$ cat src/rtl/branch_update_unit_pkg.sv
// Shared types and helpers for the branch update unit.
// PHT index is {ghr, pc[PC_IDX_LEN+1:2]}, so its width is GHR_LEN + PC_IDX_LEN.
package branch_update_unit_pkg;

    localparam int GHR_LEN                 = 5;
    localparam int PC_IDX_LEN              = 5;
    localparam int PATTERN_HISTORY_LEN     = GHR_LEN + PC_IDX_LEN;
    localparam int UPD_QUEUE_DEPTH_DEFAULT = 4;

    // One pending PHT write: target entry and the new 2-bit counter value.
    typedef struct packed {
        logic [PATTERN_HISTORY_LEN-1:0] idx;
        logic [1:0]                     val;
    } pht_upd_t;

    typedef enum logic {
        BU_RUN   = 1'b0,
        BU_FLUSH = 1'b1
    } bu_state_t;

    // 2-bit saturating increment: strongly-taken holds.
    function automatic logic [1:0] sat_inc(input logic [1:0] c);
        return (c == 2'b11) ? 2'b11 : c + 2'd1;
    endfunction

    // 2-bit saturating decrement: strongly-not-taken holds.
    function automatic logic [1:0] sat_dec(input logic [1:0] c);
        return (c == 2'b00) ? 2'b00 : c - 2'd1;
    endfunction

endpackage

$ cat src/rtl/branch_update_queue.sv
// Small FIFO of pending PHT updates. Pointers carry an extra wrap bit so
// full and empty are distinguished without a separate counter.
module branch_update_queue
    import branch_update_unit_pkg::*;
#(
    parameter int DEPTH = UPD_QUEUE_DEPTH_DEFAULT
) (
    input  logic     clk_i,
    input  logic     rst_i,
    input  logic     push_i,
    input  pht_upd_t push_data_i,
    input  logic     pop_i,
    output pht_upd_t head_o,
    output logic     full_o,
    output logic     empty_o
);

    localparam int AW = $clog2(DEPTH);
    localparam logic [AW:0] PTR_ONE = {{AW{1'b0}}, 1'b1};

    logic [AW:0] wr_ptr_q;
    logic [AW:0] rd_ptr_q;
    pht_upd_t    mem_q [DEPTH];

    assign empty_o = (wr_ptr_q == rd_ptr_q);
    assign full_o  = (wr_ptr_q[AW] != rd_ptr_q[AW]) &&
                     (wr_ptr_q[AW-1:0] == rd_ptr_q[AW-1:0]);
    assign head_o  = mem_q[rd_ptr_q[AW-1:0]];

    // Pointer update; a push and a pop in the same cycle leave occupancy unchanged.
    always_ff @(posedge clk_i) begin
        if (rst_i) begin
            wr_ptr_q <= '0;
            rd_ptr_q <= '0;
        end else begin
            if (push_i && !full_o) begin
                wr_ptr_q <= wr_ptr_q + PTR_ONE;
            end
            if (pop_i && !empty_o) begin
                rd_ptr_q <= rd_ptr_q + PTR_ONE;
            end
        end
    end

    // Entry storage; contents are only meaningful between the pointers.
    always_ff @(posedge clk_i) begin
        if (push_i && !full_o) begin
            mem_q[wr_ptr_q[AW-1:0]] <= push_data_i;
        end
    end

endmodule

$ cat src/rtl/branch_update_unit.sv
// Commit-side partner of the gshare predictor: takes resolved branches in
// program order, computes saturating counter updates, queues them for the
// single PHT write port and raises a one-cycle flush on mispredict.
// Optional feature macro: BR_PERF_CTR_EN adds saturating branch/mispredict counters.
module branch_update_unit
    import branch_update_unit_pkg::*;
#(
    parameter int UPD_QUEUE_DEPTH = UPD_QUEUE_DEPTH_DEFAULT
) (
    input  logic                           clk,
    input  logic                           rst,
    input  logic                           commit_valid,
    output logic                           commit_ready,
    input  logic [31:0]                    commit_pc,
    input  logic [31:0]                    commit_target,
    input  logic                           commit_taken,
    input  logic [1:0]                     commit_pred,
    input  logic [PATTERN_HISTORY_LEN-1:0] commit_idx,
    output logic                           branch_write,
    output logic [1:0]                     updated_val,
    output logic [PATTERN_HISTORY_LEN-1:0] control_idx,
    output logic                           flush_out,
    output logic [31:0]                    redirect_pc
`ifdef BR_PERF_CTR_EN
    ,
    output logic [31:0]                    perf_branches,
    output logic [31:0]                    perf_mispredicts
`endif
);

    // Handshake: a commit transfers on a cycle where commit_valid && commit_ready;
    // ready is low during reset, in FLUSH, and whenever the queue is full.

    bu_state_t                      state_q;
    logic                           flush_q;
    logic [31:0]                    redirect_q;

    logic                           last_valid_q;
    logic [PATTERN_HISTORY_LEN-1:0] last_idx_q;
    logic [1:0]                     last_val_q;

    logic                           accept;
    logic                           mispredict;
    logic [1:0]                     base_val;
    logic [1:0]                     upd_val_d;
    pht_upd_t                       push_data;
    pht_upd_t                       q_head;
    logic                           q_full;
    logic                           q_empty;
    logic                           q_pop;

    assign commit_ready = !rst && !q_full && (state_q == BU_RUN);
    assign accept       = commit_valid && commit_ready;
    assign mispredict   = commit_pred[1] ^ commit_taken;

    // New counter value: start from the freshest known value for this entry.
    always_comb begin
        base_val = commit_pred;
        if (last_valid_q && (last_idx_q == commit_idx)) begin
            base_val = last_val_q;
        end
        upd_val_d = commit_taken ? sat_inc(base_val) : sat_dec(base_val);
    end

    assign push_data.idx = commit_idx;
    assign push_data.val = upd_val_d;

    branch_update_queue #(
        .DEPTH (UPD_QUEUE_DEPTH)
    ) u_queue (
        .clk_i       (clk),
        .rst_i       (rst),
        .push_i      (accept),
        .push_data_i (push_data),
        .pop_i       (q_pop),
        .head_o      (q_head),
        .full_o      (q_full),
        .empty_o     (q_empty)
    );

    // Head of queue goes straight to the PHT port; a reset cycle writes nothing.
    assign q_pop        = !q_empty && !rst;
    assign branch_write = !q_pop;
    assign control_idx  = q_pop ? q_head.idx : '0;
    assign updated_val  = q_pop ? q_head.val : 2'b00;

    // Remember the most recent accepted update so back-to-back hits on one entry chain.
    always_ff @(posedge clk) begin
        if (rst) begin
            last_valid_q <= 1'b0;
            last_idx_q   <= '0;
            last_val_q   <= 2'b00;
        end else if (accept) begin
            last_valid_q <= 1'b1;
            last_idx_q   <= commit_idx;
            last_val_q   <= upd_val_d;
        end
    end

    // Control FSM with registered flush pulse and redirect PC.
    always_ff @(posedge clk) begin
        if (rst) begin
            state_q    <= BU_RUN;
            flush_q    <= 1'b0;
            redirect_q <= '0;
        end else begin
            case (state_q)
                BU_RUN: begin
                    if (accept && mispredict) begin
                        state_q    <= BU_FLUSH;
                        flush_q    <= 1'b1;
                        redirect_q <= commit_taken ? commit_target : commit_pc + 32'd4;
                    end else begin
                        flush_q <= 1'b0;
                    end
                end
                BU_FLUSH: begin
                    state_q <= BU_RUN;
                    flush_q <= 1'b0;
                end
                default: begin
                    state_q <= BU_RUN;
                    flush_q <= 1'b0;
                end
            endcase
        end
    end

    assign flush_out   = flush_q;
    assign redirect_pc = redirect_q;

`ifdef BR_PERF_CTR_EN
    logic [31:0] perf_br_q;
    logic [31:0] perf_mis_q;

    // Saturating counts of accepted commits and accepted mispredicts.
    always_ff @(posedge clk) begin
        if (rst) begin
            perf_br_q  <= '0;
            perf_mis_q <= '0;
        end else begin
            if (accept && (perf_br_q != 32'hFFFF_FFFF)) begin
                perf_br_q <= perf_br_q + 32'd1;
            end
            if (accept && mispredict && (perf_mis_q != 32'hFFFF_FFFF)) begin
                perf_mis_q <= perf_mis_q + 32'd1;
            end
        end
    end

    assign perf_branches    = perf_br_q;
    assign perf_mispredicts = perf_mis_q;
`endif

endmodule

$ cat config.mk
export PLATFORM = ihp-sg13g2
export DESIGN_NAME = branch_update_unit
export DESIGN_NICKNAME = d
export VERILOG_FILES = /design/src/rtl/branch_update_unit_pkg.sv /design/src/rtl/branch_update_queue.sv /design/src/rtl/branch_update_unit.sv
export SDC_FILE = /design/constraint.sdc
export NUM_CORES = 1
export LEC_CHECK = 0
export ABC_AREA = 1
export ABC_CLOCK_PERIOD_IN_PS = 3450
export BUFFER_PORTS_ARGS = -buffer_cell sg13g2_buf_2
export CAP_MARGIN = 5
export CORE_MARGIN = 20
export CORE_UTILIZATION = 28
export DETAILED_ROUTE_END_ITERATION = 16
export GPL_TIMING_DRIVEN = 0
export PLACE_DENSITY = 0.57
export SLEW_MARGIN = 25
export SYNTH_ARGS = -nofsm -noshare
export SYNTH_HDL_FRONTEND = slang
export SYNTH_HIERARCHICAL = 1
export SYNTH_SLANG_ARGS = --single-unit
$ cat constraint.sdc
create_clock -name clk -period 3.45 [get_ports clk]
set_clock_uncertainty 0.05 [all_clocks]
set_input_delay 0.1725 -clock clk [delete_from_list [all_inputs] [get_ports clk]]
set_output_delay 0.1725 -clock clk [all_outputs]
set_load 0.01 [all_outputs]
==> out/qor.csv, run 1 <==
stage,metric,value,unit
power,VDD IR max,6350,µV
cts,hold buffer count at cts,0,
cts,worst-case clock buffer depth,2,
place,PortBufs,125,
finish,Antenna Cells,0,
detailed_routing,routed len/inst,26.6,µm
power,clock share of power,0.298,
synth,cells after synthesis,710,
die,Die Height,234,µm
setup_path,worst path arrival time,2.94,ns
cts,post-CTS setup buffer count,0,
setup_path,crit path kind,in -> reg,
cts,Clock transition at path regs,0.03,ns
finish,footprint of the multi-input gates,4640,µm²
synth,yosys warns,4,
die,TAP cells,0,
power,Pint,2.84,mW
detailed_routing,DR iter-0 viols,205,
detailed_routing,via count,5418,
detailed_routing,router iterations before antenna repair,4,
synth,sequential-to-total area share from yosys stat,0.476,
power,Comb pwr share,0.142,
sta,crit path time final,2.82,ns
power,sequential share of power,0.561,
setup_path,worst path required time,3.58,ns
grt,initial antenna violation count,0,
synth,syn_area_per_cell,14.8,µm²
place,GP Congestion,0.585,
die,row count,50,
detailed_routing,Metal3 routed WL,12.7,mm
cts,Root Buffer,buf_8,
job,MaxCap Viol Count,0,
synth,Synth cell types,29,
grt,first-pass GRT wire length,39.4,mm
cts,Post-CTS Resized,0,
grt,Global Route Usage Sum,0.0655,
die,Die ar.,54600,µm²
worst_hold_path,worst hold path class,in -> reg,
detailed_routing,Final ANT Viol Nets,0,
sta,Max-slew headroom,0.865,
grt,gr ovfl total,0,
sta,Final Hold Fails,0,
power,total power,3.58,mW
die,CORE AREA,36600,µm²
setup_path,crit path launch type,input pin,
place,DP HPWL,22.2,mm
detailed_routing,Metal4 WL,928,µm
detailed_routing,routed wire length,26.8,mm
grt,largest net degree at the start of global routing,17,
detailed_routing,wl on Metal2,13.1,mm
sta,RSZ-0062 raised after global routing,false,
die,Die W,234,µm
detailed_routing,Remaining DRCs,0,
finish,area grow syn2layout,28.4,%
setup_path,CP endpoint kind,register,
die,I/O Pins,127,
sta,max-fanout violation count,1,
sta,Slew Limit Fails,0,
finish,Layout Nets,1078,
power,Power Dens Cells,266,nW/µm²
synth,top-area cell type share of the netlist area,0.476,
synth,Area contributors post-synth,"dfrbpq_1 48%, a21oi_1 8.2%, nand2_1 7.9%",
cts,CTS buffer count,17,
sta,FMAX,355,MHz
outcome,status,finished with violations,
synth,"FF+latch count, synth",102,
cts,TritonCTS clock tree,done,
setup_path,Crit Path Max Fanout,5,
die,Starting Density,0.287,
finish,share of layout cells above drive strength 1,0.207,
detailed_routing,routed vias/inst,5.39,
detailed_routing,highest metal used,Metal5,
cts,clk sinks,102,
synth,"area leader, netlist",dfrbpq_1,
sta,measured slew at the worst slew-check pin,0.339,ns
finish,storage element area,5000,µm²
outcome,failing checks,max-fanout violations,
power,Sw Share,0.207,
synth,synthesized area,10500,µm²
sta,Final TNS setup,0,ns
cts,CTS H-tree lvls,4,
power,Leakage,1490,nW
power,Psw,0.740,mW
grt,vias in the first global route,5592,
sta,Final setup viols,0,
cts,clock latency on the worst-skew pair,0.31,ns
finish,fillcell total,2449,
sta,"Period Utilization, post-route",0.816,
registers in the layout, summed over array words and instances, names as in the netlist, named ones only:
signal and count:
u_queue/rd_ptr_q 3, last_valid_q 1, flush_out 1, u_queue/mem_q 48, last_val_q 2, redirect_pc 32
u_queue/wr_ptr_q 3, last_idx_q 10
metal layers:
metal,vias to the layer above,track usage
Metal5,-,0
Metal4,2,0.000641
Metal3,103,0.111
Metal2,2368,0.155
Metal1,2945,-
final cells by class:
| type | count | area share |
|---|---|---|
| clock inverters | 10 | 0.00404 |
| tie cells | 102 | 0.0549 |
| flip-flops and latches | 102 | 0.371 |
| plain buffers | 46 | 0.0363 |
| multi-input cells | 493 | 0.344 |
| clock buffers | 17 | 0.0556 |
| inverters | 67 | 0.0270 |
| repair buffers | 169 | 0.108 |
cells in the mapped netlist:
cell type / count
nand2_1: 115
a21oi_1: 95
nor2_1: 19
dlygate4sd2_1: 1
nor2b_1: 20
buf_2: 3
inv_1: 67
nor3_2: 6
xnor2_1: 13
a22oi_1: 13
tiehi: 2
nand2_2: 42
nand2b_1: 11
nor2b_2: 1
xor2_1: 8
nor4_1: 3
dfrbpq_1: 102
buf_8: 7
and3_1: 1
buf_4: 4
or2_2: 1
nand3_1: 25
a21o_1: 15
nor3_1: 1
a21oi_2: 1
nand4_1: 41
o21ai_1: 61
buf_1: 31
nor2_2: 1
critical path, stage by stage:
cell     delay, ns
buf_2         0.07
nand2_2       0.08
nor3_2        0.10
nand4_1       0.23
nor3_2        0.18
nand4_1       0.28
nor3_2        0.22
nand4_1       0.25
nor3_2        0.22
nand4_1       0.25
nor3_2        0.18
nand3_1       0.24
nor3_2        0.17
nand3_1       0.10
nand3_1       0.06
nand2_1       0.08
a21oi_2       0.06
logic make-up (layout without fill, tap and decap cells):
kind of cell,Yosys count,count (layout),synth area share
flops,102,102,0.476
simple gates,287,287,0.245
compound gates,185,185,0.168
xor+xnor,21,21,0.0290
buf+inv,113,309,0.0814
other cells,2,102,0.00138
metrics by stage:
step	util	setup slack, ns	hold slack (ns)	cells	area (µm²)
3_5_place_dp	0.347	0.315	0.228	979	12700
3_3_place_gp	0.338	0.356	0.227	935	12400
5_1_grt	0.369	0.309	0.0109	1006	13500
6_report	0.369	0.634	0.0466	1006	13500
4_1_cts	0.369	0.619	0.0237	1006	13500
2_1_floorplan	-	0.963	0.216	810	11200
layout by cell type, fill, tap and decap left out, types with 25 or more instances in the layout:
cell      instances
nand3_1          25
o21ai_1          61
nand2_2          42
buf_2           128
buf_1            75
dfrbpq_1        102
nand2_1         115
nand4_1          41
tiehi           102
a21oi_1          95
inv_1            77
worst paths after layout:
check | startpoint | depth (start not counted) | to | slack (ns)
max | commit_pc[2] | 17 | redirect_pc[31] | 0.63
min | commit_target[1] | 3 | redirect_pc[1] | 0.05
max reg2reg | u_queue/wr_ptr_q[0] | 17 | u_queue/mem_q[3][8] | 0.64
min reg2reg | u_queue/mem_q[0][9] | 2 | u_queue/mem_q[0][9] | 0.24
power by group through the flow:
stage / Sequential (mW) / Clock, mW / Combinational [mW]
floorplan: 1.99 / 0 / 0.331
global placement: 2.02 / 0 / 0.477
detailed placement: 2.02 / 0 / 0.508
CTS: 2.01 / 1.09 / 0.512
global route: 2.03 / 1.14 / 0.568
finish: 2.01 / 1.07 / 0.508
Note: power is estimated with default switching activity, not from simulation.
==> run 2, diff against run 1 <==
Settings changed: ABC_AREA 1 to 0, ABC_CLOCK_PERIOD_IN_PS 3450 to 2300, PLACE_DENSITY 0.57 to 0.59.
Clock period 3.45 ns to 2.3 ns, I/O delays scaled along.
==> out/qor.csv, run 2 <==
stage,metric,value,unit,change
place,dpl ws,-0.111,ns,-0.426 ns
detailed_routing,routed len/inst,28.5,µm,+7.1%
cts,clock latency on the worst-skew pair,0.30,ns,about the same
finish,area grow syn2layout,31.5,%,
finish,post-layout util,0.380,,+0.0113
job,MaxCap Viol Count,0,,unchanged
synth,top-area cell type share of the netlist area,0.491,,+0.0151
sta,crit path time final,2.10,ns,
detailed_routing,routed wire length,24.2,mm,-9.6%
cts,worst-case clock buffer depth,2,,unchanged
sta,Slew Limit Fails,0,,unchanged
cts,Root Buffer,buf_8,,
finish,Layout Nets,921,,-15%
worst_hold_path,worst hold path class,in -> reg,,
detailed_routing,Remaining DRCs,0,,unchanged
die,TAP cells,0,,unchanged
grt,largest net degree at the start of global routing,17,,unchanged
cts,CTS H-tree lvls,4,,unchanged
cts,TritonCTS clock tree,done,,
synth,"FF+latch count, synth",102,,unchanged
grt,gr ovfl total,0,,unchanged
die,Die ar.,53200,µm²,-2.6%
die,Die Height,231,µm,-1.3%
cts,CTS buffer count,17,,unchanged
finish,share of layout cells above drive strength 1,0.212,,+0.00525
finish,Antenna Cells,0,,unchanged
grt,first-pass GRT wire length,35.8,mm,-9.2%
place,Placed Cells,800,,-18%
setup_path,crit path launch type,register,,
synth,most common flop cell mapped by yosys,dfrbpq_1,,
die,CORE AREA,35200,µm²,-3.7%
sta,Final Hold Fails,0,,unchanged
die,I/O Pins,127,,unchanged
detailed_routing,Final ANT Viol Nets,0,,unchanged
detailed_routing,routed vias/inst,5.56,,+3.2%
place,DP HPWL,19.5,mm,-12%
power,Leakage,1430,nW,-4.2%
synth,Area contributors post-synth,"dfrbpq_1 49%, mux2_1 8.7%, mux4_1 4.5%",,
sta,"Period Utilization, post-route",0.911,,
detailed_routing,router iterations before antenna repair,4,,unchanged
synth,cells after synthesis,545,,-23%
detailed_routing,DR iter-0 viols,179,,-13%
synth,sequential-to-total area share from yosys stat,0.491,,+0.0151
finish,Final Cell Area,13400,µm²,-0.74%
sta,FMAX,477,MHz,
die,Starting Density,0.289,,+0.00187
outcome,status,finished with violations,,
finish,Non-Filler Instances,849,,-16%
sta,measured slew at the worst slew-check pin,0.405,ns,+0.0659 ns
power,VDD IR max,7810,µV,+23%
setup_path,worst path required time,2.43,ns,-1.15 ns
synth,syn_area_per_cell,18.7,µm²,+26%
setup_path,crit path kind,reg -> reg,,
power,total power,4.84,mW,+35%
setup_path,CP endpoint kind,register,,
finish,most frequent cells in the layout,"137 x buf_2, 102 x dfrbpq_1, 102 x tiehi",,
die,Die W,231,µm,-1.3%
power,Power Dens Cells,361,nW/µm²,+36%
synth,Synth cell types,37,,+28%
place,PortBufs,125,,unchanged
sta,Max-slew headroom,0.839,,-0.0263
synth,"area leader, netlist",dfrbpq_1,,
finish,max FFs per register,48,,unchanged
sta,Final TNS setup,0,ns,unchanged
grt,Global Route Usage Sum,0.0602,,-0.00532
setup_path,worst path arrival time,2.23,ns,-0.71 ns
synth,synthesized area,10200,µm²,-3.1%
synth,Commonest cells post-synth,"102 x dfrbpq_1, 58 x nand2_1, 49 x mux2_1, 45 x a21oi_1",,
cts,clk sinks,102,,unchanged
die,row count,49,,-2.0%
outcome,failing checks,max-fanout violations,,
synth,most frequent cell after synthesis,dfrbpq_1,,
sta,final setup margin,0.204,ns,-0.430 ns
grt,initial antenna violation count,0,,unchanged
finish,"most common cell after layout, fill and taps aside",buf_2,,
place,Placement Cell Area,12300,µm²,-3.3%
cts,Clock transition at path regs,0.03,ns,about the same
place,GP Congestion,0.575,,-1.6%
sta,Final setup viols,0,,unchanged
synth,yosys warns,4,,unchanged
sta,WHS,0.0201,ns,-0.0265 ns
grt,vias in the first global route,5121,,-8.4%
setup_path,Crit Path Max Fanout,8,,+3
sta,max-fanout violation count,1,,unchanged
detailed_routing,via count,4718,,-13%
sta,RSZ-0062 raised after global routing,false,,
run 2: changes by cell type in the layout (fill, tap and decap cells not counted), sizes merged, moves of 28 or more:
cell   change
a21oi     -51
inv       -48
mux2      +52
nand2     -99
nand4     -28
o21ai     -28
run 2: worst paths after layout:
check | to | cells past startpoint | slack, ns | startpoint
worst max-delay path | u_queue/mem_q[2][6] | 11 | 0.20 | u_queue/wr_ptr_q[0]
worst min-delay path | redirect_pc[7] | 4 | 0.02 | commit_target[7]
worst max register to register | u_queue/mem_q[2][6] | 11 | 0.20 | u_queue/wr_ptr_q[0]
worst min register to register | redirect_pc[14] | 2 | 0.24 | redirect_pc[14]
run 2: per-layer routing:
layer / vias up / global-route usage / wire, µm
Metal2: 2145 / 0.137 / 12200
Metal5: - / 0 / 0
Metal3: 48 / 0.107 / 11600
Metal4: 0 / 0 / 502
Metal1: 2525 / - / -
run 2: cell type report:
type / instances / area [µm²]
Buffer: 30 / 336
Clock buffer: 17 / 749
Clock inverter: 10 / 54.4
Fill cell: 2250 / 21800
Inverter: 19 / 105
Multi-Input combinational cell: 392 / 4740
Sequential cell: 102 / 5000
Tie cell: 102 / 740
Timing Repair Buffer: 177 / 1670
run 2: logic make-up (layout without fill, tap and decap cells):
group                     Yosys count  in the layout  share of synthesized area
buffers and inverters              49            253                     0.0431
muxes                              64             64                      0.138
other                               2            102                    0.00143
DFF                               102            102                      0.491
and+or+nand+nor                   191            191                      0.175
AOI/OAI and AO/OA                  96             96                     0.0927
xor gates and xnor gates           41             41                     0.0585
run 2: where the power goes:
group	switching (mW)	internal, mW
Sequential	0.0693	2.67
Combinational	0.220	0.264
Clock	0.558	1.06
run 2: timing repair:
item	CTS	global route
gates resized for setup	5	3
hold endpoints to repair	50	0
pin swaps	0	2
hold buffers	16	0
endpoints found under the setup margin	32	48
setup buffers	1	5
run 2: worst max-delay path: stages (launching register included):
cell,delay (ns)
dfrbpq_1,0.25
xor2_1,0.19
nor3_2,0.14
nor3_2,0.13
nand2_1,0.11
inv_1,0.14
buf_2,0.15
inv_1,0.10
nor4_2,0.20
buf_4,0.16
buf_2,0.16
mux2_1,0.19
